<file path="src/rtl/int_epc_controller.sv">
// Interrupt entry/return sequencer: latches IRQ edges, redirects fetch to a vector at a safe point,
// saves the ID-stage PC to EPC and redirects back to it on ERET.
module int_epc_controller #(
    parameter int unsigned NUM_IRQ    = 4,
    parameter logic [31:0] VEC_BASE   = 32'h0000_0004,
    parameter logic [31:0] VEC_STRIDE = 32'h0000_0008,
    parameter logic [1:0]  SEQUENCE   = 2'b00
) (
    input  logic               i_clk,
    input  logic               i_reset,
    input  logic [NUM_IRQ-1:0] i_irq,
    input  logic               i_mask_we,
    input  logic [NUM_IRQ-1:0] i_mask_wdata,
    input  logic               i_eret,
    input  logic [31:0]        i_ID_PC,
    input  logic               i_IF_ID_Stall,
    input  logic [1:0]         i_branch_Or_Jump,
    output logic               o_EPC_Selected,
    output logic [31:0]        o_PC_Int_Target,
    output logic               o_Int_IF_ID_Flush,
    output logic               o_Int_ID_EX_Flush,
    output logic [NUM_IRQ-1:0] o_int_ack,
    output logic [31:0]        o_EPC_out,
    output logic               o_in_service,
    output logic [NUM_IRQ-1:0] o_int_pending
);

    localparam int unsigned IDX_W = (NUM_IRQ > 1) ? $clog2(NUM_IRQ) : 1;

    typedef enum logic [1:0] {
        S_IDLE    = 2'd0,
        S_ENTER   = 2'd1,
        S_SERVICE = 2'd2,
        S_RETURN  = 2'd3
    } state_t;

    state_t             r_state;
    logic [NUM_IRQ-1:0] r_irq_q;
    logic [NUM_IRQ-1:0] r_pending;
    logic [NUM_IRQ-1:0] r_mask;
    logic [NUM_IRQ-1:0] r_ack;
    logic               r_sel;
    logic [31:0]        r_target;
    logic [31:0]        r_epc;
    logic               r_in_service;

    logic [NUM_IRQ-1:0] w_edge;
    logic [NUM_IRQ-1:0] w_cand;
    logic [IDX_W-1:0]   w_idx;
    logic               w_take;
    logic [31:0]        w_vec;
    logic [NUM_IRQ-1:0] w_onehot;

    assign w_edge = i_irq & ~r_irq_q;
    assign w_cand = r_pending & r_mask;

    // Lowest-index enabled pending line wins.
    always_comb begin
        w_idx = '0;
        for (int i = NUM_IRQ - 1; i >= 0; i--) begin
            if (w_cand[i]) begin
                w_idx = IDX_W'(i);
            end
        end
    end

    assign w_take   = (r_state == S_IDLE) && (|w_cand) && !i_IF_ID_Stall
                      && (i_branch_Or_Jump == SEQUENCE);
    assign w_vec    = VEC_BASE + (32'(w_idx) * VEC_STRIDE);
    assign w_onehot = NUM_IRQ'(1) << w_idx;

    // Redirect outputs are loaded on the state transition so they depend on state alone.
    always_ff @(posedge i_clk) begin
        if (i_reset) begin
            r_state      <= S_IDLE;
            r_irq_q      <= '0;
            r_pending    <= '0;
            r_mask       <= '0;
            r_ack        <= '0;
            r_sel        <= 1'b0;
            r_target     <= '0;
            r_epc        <= '0;
            r_in_service <= 1'b0;
        end else begin
            r_irq_q   <= i_irq;
            r_pending <= (r_pending & ~r_ack) | w_edge;
            if (i_mask_we) begin
                r_mask <= i_mask_wdata;
            end
            r_sel    <= 1'b0;
            r_target <= '0;
            r_ack    <= '0;
            case (r_state)
                S_IDLE: begin
                    if (w_take) begin
                        r_state  <= S_ENTER;
                        r_sel    <= 1'b1;
                        r_target <= w_vec;
                        r_ack    <= w_onehot;
                    end
                end
                S_ENTER: begin
                    r_epc        <= i_ID_PC;
                    r_in_service <= 1'b1;
                    r_state      <= S_SERVICE;
                end
                S_SERVICE: begin
                    if (i_eret && !i_IF_ID_Stall) begin
                        r_state      <= S_RETURN;
                        r_sel        <= 1'b1;
                        r_target     <= r_epc;
                        r_in_service <= 1'b0;
                    end
                end
                S_RETURN: begin
                    r_state <= S_IDLE;
                end
                default: begin
                    r_state <= S_IDLE;
                end
            endcase
        end
    end

    assign o_EPC_Selected    = r_sel;
    assign o_PC_Int_Target   = r_target;
    assign o_Int_IF_ID_Flush = r_sel;
    assign o_Int_ID_EX_Flush = r_sel;
    assign o_int_ack         = r_ack;
    assign o_EPC_out         = r_epc;
    assign o_in_service      = r_in_service;
    assign o_int_pending     = r_pending;

endmodule

</file>
<file path="config.mk">
export PLATFORM = asap7
export DESIGN_NAME = int_epc_controller
export DESIGN_NICKNAME = d
export VERILOG_FILES = /design/src/rtl/int_epc_controller.sv
export SDC_FILE = /design/constraint.sdc
export NUM_CORES = 1
export LEC_CHECK = 0
export ABC_CLOCK_PERIOD_IN_PS = 325
export BUFFER_PORTS_ARGS = -buffer_cell BUFx3_ASAP7_75t_R
export CORE_ASPECT_RATIO = 0.6
export CORE_MARGIN = 1.5
export CORE_UTILIZATION = 41
export CORNER = BC
export DETAILED_ROUTE_END_ITERATION = 7
export PLACE_DENSITY_LB_ADDON = 0.25
export REMOVE_ABC_BUFFERS = 1
export SYNTH_ARGS = -nofsm -noshare
export SYNTH_HDL_FRONTEND = slang
export SYNTH_SLANG_ARGS = --single-unit
</file>
<file path="constraint.sdc">
# times in ps, capacitances in fF
create_clock -name i_clk -period 325 [get_ports i_clk]
set_input_delay 16.25 -clock i_clk [delete_from_list [all_inputs] [get_ports i_clk]]
set_output_delay 16.25 -clock i_clk [all_outputs]
set_load 3 [all_outputs]
</file>
# After elaboration in Yosys (flattened, before gate mapping)
# Cells that the tools add are included.
word_totals:
  regBits: 84
  input_bits: 47
  output_inout_bits: 76
  wordCells: 51
classes:
  n_addsub: 1
  n_eq_ne: 5
  shifts: 1
  n_mux: 15
  n_bitwise: 8
  n_reduce_logical: 12
ops:
  columns: ["operator", "count"]
  rows:
  - ["32-bit case mux with 2 select lines", 1]
  - ["32-bit 2-to-1 mux", 1]
  - ["4-bit AND", 3]
  - ["2-bit 2-to-1 mux", 6]
  - ["4-bit inverter", 2]
  - ["2-bit case mux with 4 select lines", 1]
  - ["3-bit by 5-bit adder with 6-bit output (first input constant)", 1]
  - ["6-bit 2-to-1 mux", 1]
  - ["2-bit equality test (second input constant)", 2]
  - ["1-bit logical AND", 4]
  - ["2-bit logical NOT", 2]
  - ["2-bit inequality test (second input constant)", 2]
  - ["4-bit OR", 1]
  - ["1-bit case mux with 2 select lines", 2]
  - ["2-bit AND reduction", 2]
  - ["4-bit OR reduction", 1]
  - ["1-bit by 2-bit left shift with 4-bit output (first input constant)", 1]
  - ["1-bit 2-to-1 mux", 3]
  - ["3-bit OR reduction", 1]
  - ["2-bit by 1-bit equality test with 1-bit output (second input constant)", 1]
  - ["1-bit inverter", 2]
  - ["2-bit nonzero test", 1]
  - ["1-bit logical NOT", 1]

# Depth between registers and ports, before layout
# Gate-level depths: netlist of run 1.
depth:
  ltp_word: 8
  mapped_depth: 6
  mapped_depth_nobuf: 4

# Least setup slack after synthesis of run 1
# OpenSTA, ideal clock, no wires.
synth_timing:
  path_kind: "register -> register"
  startpoint: "register r_state[0]"
  endpoint: "register r_target[3] (netlist: o_PC_Int_Target[3])"
  setup_ps: 15.3
  arrival_ps: 139.8
  required_ps: 309.7
  setup_slack_ps: 169.9
  stages_incl_launch_ff: 6
  n_path_buf: 1
  period_less_slack_ps: 155.1
  path_cell_list: "DFFHQNx1 > INVx2 > OR5x1 > BUFx6f > AOI21x1 > AO32x2"
synth_between:
  elab_chain_cells: 6
  word_cells_on_any_way: 7
  classes_between: "eq/ne: 1; mux: 2; reduce/logical: 4"
synth_lines:
  columns: ["item", "line_no", "rtl"]
  rows:
  - ["from (decl)", "37", "state_t r_state;"]
  - ["from (signal assigned)", "75", "r_state <= S_IDLE;"]
  - ["from (signal assigned)", "96", "r_state <= S_ENTER;"]
  - ["from (signal assigned)", "105", "r_state <= S_SERVICE;"]
  - ["2-bit logical NOT", "67, 93", null]
  - ["1-bit logical AND (2 in series)", "67", "assign w_take = (r_state == S_IDLE) && (|w_cand) && !i_IF_ID_Stall"]
  - ["1-bit logical AND", "68", "&& (i_branch_Or_Jump == SEQUENCE);"]
  - ["6-bit 2-to-1 mux", "95", "if (w_take) begin"]
  - ["32-bit case mux with 2 select lines (*)", "93", "case (r_state)"]
  - ["to (signal assigned)", "98", "r_target <= w_vec;"]
  - ["to (signal assigned)", "111", "r_target <= r_epc;"]
  - ["to (decl)", "43", "logic [31:0] r_target;"]
# Mark *: on every way between the ends. The rest lies on a longest branch, timed or not.
# A chain may end at the register's enable or synchronous reset.

# Worst setup path after layout of run 1
layout_timing:
  startpoint: "register r_state[0]"
  endpoint: "register r_epc[17] (netlist: o_EPC_out[17])"
layout_between:
  elab_chain_cells: 1
layout_lines:
  columns: ["item", "line_no", "rtl"]
  rows:
  - ["2-bit by 1-bit equality test with 1-bit output", "93", null]
  - ["to (signal assigned)", "103", "r_epc <= i_ID_PC;"]
  - ["to (decl)", "44", "logic [31:0] r_epc;"]
# No other way between the ends.

==> flow_summary.toml, run 1 <==
[detailed_routing]
ant_nets = 0
wl_m2_um = 464
routed_wl_um = 1060
wire_per_inst_um = 1.80
routed_via_density = 5.94
m3WireLength_um = 412
num_vias = 3515
dr_wl_m4_um = 134
route.detailed.drc = 0
dr.pass1.iters = 4
drtIter0Drc = 92

[final_layout]
n_antenna_cell = 0
regArea_um2 = 24.5
final_util_pct = 60.5
nFillCells = 525
multi_input_area_um2 = 14.4
final_common_cell = "BUFx3"
drive_above_1_share_pct = 53.9
synthToLayoutAreaGrowth_pct = 42.5
layout_common_cells = "BUFx3 (124), BUFx2 (85), DFFHQNx1 (84)"
nNetsFinal = 576

[sta]
max_slew.worst_pin.slew_ps = 113
clock.fmax_mhz = 4400
final.period_utilization_pct = 69.9
finalHoldViolCount = 0
drv_slew = 0
fin_setup_tns_ps = 0
fin_skew_ps = 3.29
slew_headroom_pct = 64.8
rsz0062_at_grt = "false"
min_period_ps = 227
setup_viol = 0

[place]
io_buffer_count = 122
dp_hpwl_um = 765
place_congestion = 0.539

[yosys]
synthCells = 334
yosysTopAreaCell = "DFFHQNx1"
avgSynthCellArea_um2 = 0.133
yosysSeqAreaShare_pct = 55.1
yosysUniqueCellTypes = 23
synth-seq-cells = 84
syn_area_um2 = 44.5
synth_top_area_share_pct = 55.1
ys_warn_count = 1
synth_area_leaders = "DFFHQNx1 (55%), OA211x2 (10%), INVx1 (7.6%), AO21x1 (6.3%), AND3x1 (5.7%)"

[global_route]
grt_pass1_wl_um = 1670
track_usage_pct = 7.21
grt_max_degree = 46
grt_overflow = 0
grt_pass1_vias = 3292

[setup_path]
path_max_fanout = 34
critical_path.startpoint = "r_state[0]"
arrival_ps = 267
r2r_cells = 4
end_kind = "register"
rr_endpoint = "o_EPC_out[17]"
critPathKind = "register to register"
critPathRequiredTime_ps = 365
path_cells = "INVx2 -> NAND2x1 -> BUFx3 -> OA211x2"
path_buf_inv = 2
critical_path.max_stage_delay_ps = 62
cp_slowest_cell = "NAND2x1"
cp.depth = 4
reg2reg_slack_ps = 98
r2r_start = "r_state[0]"
critPathLaunchType = "register"
worstSetupEndpoint = "o_EPC_out[17]"
crit_family = "buffers and inverters"

[floorplan]
io_pins = 123
die_height_um = 11.1
die_area_um2 = 182
start_util_pct = 42.4
core_um2 = 105
rows = 29
die_w_um = 16.4

[power_and_ir_drop]
leakage_nw = 43.5
ir_drop_mv = 3.82
power_density_mw_per_mm2 = 12400

[cts]
clk_latency_ps = 48
postCtsSetupRepairBufs = 0
cts.sinks = 84
clkTransAtPathRegs_ps = 19
root_buffer = "BUFx4"
h-tree-depth = 3
cts_buffer_depth = 2
cts_buffers = 9
tritoncts = "done"

[run]
cap_violations = 0

[outcome]
status = "complete, no violations"

[min_path]
min_path_cells = 4
hold_class = "input pin to register"
[per-stage QoR]
step           worst slack (ps)  hold slack, ps  cell area [um^2]  power (mW)  instances
2_1_floorplan              85.9            11.0              42.5       0.448        310
3_3_place_gp               98.9            29.7              55.1       0.478        492
3_5_place_dp               94.6            29.5              55.1       0.479        492
4_1_cts                    97.2           0.761              63.3       0.790        591
5_1_grt                    84.1           0.110              63.4       0.805        592
6_report                   98.0            1.65              63.4       0.788        592
[Yosys cell counts]
library cell  count
OR4x1             1
BUFx2            18
AO21x1           32
OA21x2            6
OR3x1             2
BUFx3             4
AOI21x1           2
OA211x2          38
DFFHQNx1         84
AO32x2            1
BUFx6f            2
INVx2             3
NOR2x1            7
OR5x1             1
AO22x1            4
OA22x2            2
AND2x2           12
AND4x2            1
INVx1            77
NOR3x1            1
NAND2x1           6
AND3x1           29
INVx3             1
[routing by layer]
metal	part of all wire (%)	up-vias	track usage (%)
M1	-	1460	-
M2	44	1759	17.1
M3	39	229	11.6
M4	13	67	4.62
M5	4.8	0	2.47
M6	0	0	0
M7	0	-	0
[power by group]
group	total, mW	internal, mW	leakage [nW]	switching, mW
sequential	0.401	0.396	13.8	0.00484
combinational	0.0848	0.0507	27.9	0.0341
clock	0.302	0.168	1.86	0.133
[worst min path at each step]
| stage | startpoint | slack (ps) | endpoint |
|---|---|---|---|
| 2_1_floorplan | i_reset | 11 | r_state[1] |
| 3_5_place_dp | i_reset | 29 | r_state[1] |
| 6_report | i_irq[0] | 2 | r_irq_q[0] |
| 3_3_place_gp | i_reset | 30 | r_state[1] |
| 5_1_grt | i_irq[0] | 0.1 | r_irq_q[0] |
| 4_1_cts | i_irq[1] | 0.8 | r_irq_q[1] |
[kinds of logic (layout without fill, tap and decap cells)]
| kind of cell | after synthesis | in the layout | share of synthesized area, % |
|---|---|---|---|
| AO/OA/AOI/OAI | 85 | 85 | 20.3 |
| buffers and inverters | 105 | 305 | 12.5 |
| flip-flops | 84 | 84 | 55.1 |
| AND/OR/NAND/NOR | 60 | 60 | 12.1 |
[registers in the layout, indices dropped and copies added, names as in the netlist]
signal / cells
o_in_service: 1
r_state: 2
o_EPC_out: 32
r_mask: 4
o_EPC_Selected: 1
o_PC_Int_Target: 32
r_irq_q: 4
o_int_ack: 4
o_int_pending: 4
[timing repair]
action,in CTS,in global routing
endpoints found under the hold margin,49,1
setup endpoints to repair,0,0
gates resized for setup,0,0
hold buffers,83,1
[cell type report]
class	instances	area share, %
Sequential cell	84	38.6
Clock buffer	15	3.36
Timing Repair Buffer	208	26.8
Tap cell	58	2.67
Clock inverter	1	0.115
Inverter	81	5.70
Multi-Input combinational cell	145	22.7
[worst min-delay path: cells and delay by family]
family / cells / cell delay [ps]
buffers and inverters: 3 / 34
and+or+nand+nor: 1 / 12
No activity file was read; power rests on OpenSTA's default activity.
==> run 2, diff against run 1 <==
--- a/config.mk
+++ b/config.mk
@@ -5,7 +5,7 @@
 export SDC_FILE = /design/constraint.sdc
 export NUM_CORES = 1
 export LEC_CHECK = 0
-export ABC_CLOCK_PERIOD_IN_PS = 325
+export ABC_CLOCK_PERIOD_IN_PS = 230
 export BUFFER_PORTS_ARGS = -buffer_cell BUFx3_ASAP7_75t_R
 export CORE_ASPECT_RATIO = 0.6
 export CORE_MARGIN = 1.5
==> constraint.sdc (replaced) <==
# times in ps, capacitances in fF
create_clock -name i_clk -period 230 [get_ports i_clk]
set_input_delay 11.5 -clock i_clk [delete_from_list [all_inputs] [get_ports i_clk]]
set_output_delay 11.5 -clock i_clk [all_outputs]
set_load 3 [all_outputs]
==> flow_summary.toml, run 2 (same netlist as run 1, synthesis figures left out) <==
[place]
place_congestion = 0.543
place_inst = 497
dp_hpwl_um = 768
io_buffer_count = 122
place_area_um2 = 55.5

[global_route]
grt_pass1_vias = 3480
grt_max_degree = 45
grt_pass1_wl_um = 1700
track_usage_pct = 7.41
grt_overflow = 0

[power_and_ir_drop]
leakage_nw = 44.8
swShare_pct = 21.2
power.switching_mw = 0.254
pwr-share-clk_pct = 42.5
p_seq_share_pct = 47.3
ir_drop_mv = 5.30
combinationalPowerShare_pct = 10.3
power_density_mw_per_mm2 = 18500
internal-power_mw = 0.943

[detailed_routing]
route.detailed.drc = 0
drtIter0Drc = 73
routed_wl_um = 1090
dr.pass1.iters = 2
ant_nets = 0
wire_per_inst_um = 1.81
num_vias = 3616
routed_via_density = 6.02

[sta]
max_slew.worst_pin.slew_ps = 67.9
slew_headroom_pct = 78.8
setup_viol = 0
fin_skew_ps = 3.19
min_period_ps = 183
drv_slew = 0
finalHoldViolCount = 0
clock.fmax_mhz = 5470
rsz0062_at_grt = "false"
final.period_utilization_pct = 79.5
timing.hold.ws_ps = 2.24

[cts]
root_buffer = "BUFx4"
cts_resized = 0
tritoncts = "done"
cts_buffer_depth = 2
cts.sinks = 84
cts_buffers = 9
clkTransAtPathRegs_ps = 20
h-tree-depth = 3
clk_latency_ps = 48

[setup_path]
critical_path.max_stage_delay_ps = 52
crit_family = "simple AND/OR/NAND/NOR gates"
critical_path.startpoint = "r_state[0]"
critPathLaunchType = "register"
arrival_ps = 224
critPathKind = "register to register"
cp_slowest_cell = "OR5x1"
path_max_fanout = 16
path_cells = "INVx2 -> OR5x1 -> AOI21x1 -> AO32x2"
r2r_start = "r_state[0]"
critPathRequiredTime_ps = 271
path_buf_inv = 1
end_kind = "register"

[outcome]
status = "complete, no violations"

[floorplan]
io_pins = 123
die_height_um = 11.1
rows = 29
die_w_um = 16.4
start_util_pct = 42.4
core_um2 = 105
die_area_um2 = 182

[run]
cap_violations = 0

[final_layout]
layout_common_cells = "BUFx3 (129), BUFx2 (88), DFFHQNx1 (84)"
multi_input_area_um2 = 14.4
regArea_um2 = 24.5
drive_above_1_share_pct = 54.7
final_common_cell = "BUFx3"
nNetsFinal = 585
n_antenna_cell = 0
final_util_pct = 61.7
nFillCells = 543
fin_area_um2 = 64.6
layoutNonFillerInstCount = 601
synthToLayoutAreaGrowth_pct = 45.3

[min_path]
hold_start = "i_mask_we"
hold_class = "input pin to register"
[run 2: cell count changes in the layout (fill, tap and decap cells not counted)]
cell and delta:
BUFx3 +5, BUFx12 -1, BUFx4f -1, INVx3 +1, BUFx2 +3, BUFx24 +2
[run 2: layer usage]
| metal | wire length (um) | part of all wire (%) | vias up | GRT usage, % |
|---|---|---|---|---|
| M1 | - | - | 1478 | - |
| M2 | 442 | 41 | 1834 | 16.9 |
| M3 | 430 | 40 | 233 | 12.4 |
| M4 | 155 | 14 | 71 | 4.64 |
| M5 | 59 | 5.4 | 0 | 2.78 |
| M6 | 0 | 0 | 0 | 0 |
| M7 | 0 | 0 | - | 0 |
[run 2: repair_timing]
item,CTS,global route
setup buffers,0,0
endpoints found under the hold margin,49,1
hold buffers,87,1
setup endpoints to repair,0,0
[run 2: final timing paths]
kind | depth (start not counted) | slack (ps) | end
hold reg to reg | 2 | 41 | o_PC_Int_Target[5]
hold / removal | 3 | 2 | r_mask[2]
setup / recovery | 4 | 47 | o_PC_Int_Target[3]
setup reg to reg | 4 | 47 | o_PC_Int_Target[3]
[run 2: power groups by stage]
stage	sequential, mW	combinational, mW	clock (mW)
after CTS	0.566	0.123	0.514
after global placement	0.588	0.0891	0
after floorplan	0.587	0.0462	0
final	0.566	0.123	0.509
after global routing	0.566	0.128	0.530
after detailed placement	0.588	0.0899	0
[run 2: per-stage QoR]
step | TNS, ps | power (mW) | worst slack, ps
final | 0 | 1.20 | 47.1
after global routing | 0 | 1.22 | 41.4
after CTS | 0 | 1.20 | 47.8
after detailed placement | 0 | 0.677 | 43.7
after global placement | 0 | 0.677 | 45.0
after floorplan | -293 | 0.634 | -9.10
[run 2: worst min-delay path, cell delays in order]
cell and delay, ps:
BUFx3 9, INVx1 16, OA211x2 26
[run 2: final cells by class]
type,count,share of cell area (%)
clock inverters,2,0.226
flip-flops and latches,84,37.9
well taps,58,2.62
inverters,81,5.59
repair buffers,217,27.4
multi-input cells,145,22.3
clock buffers,14,3.99
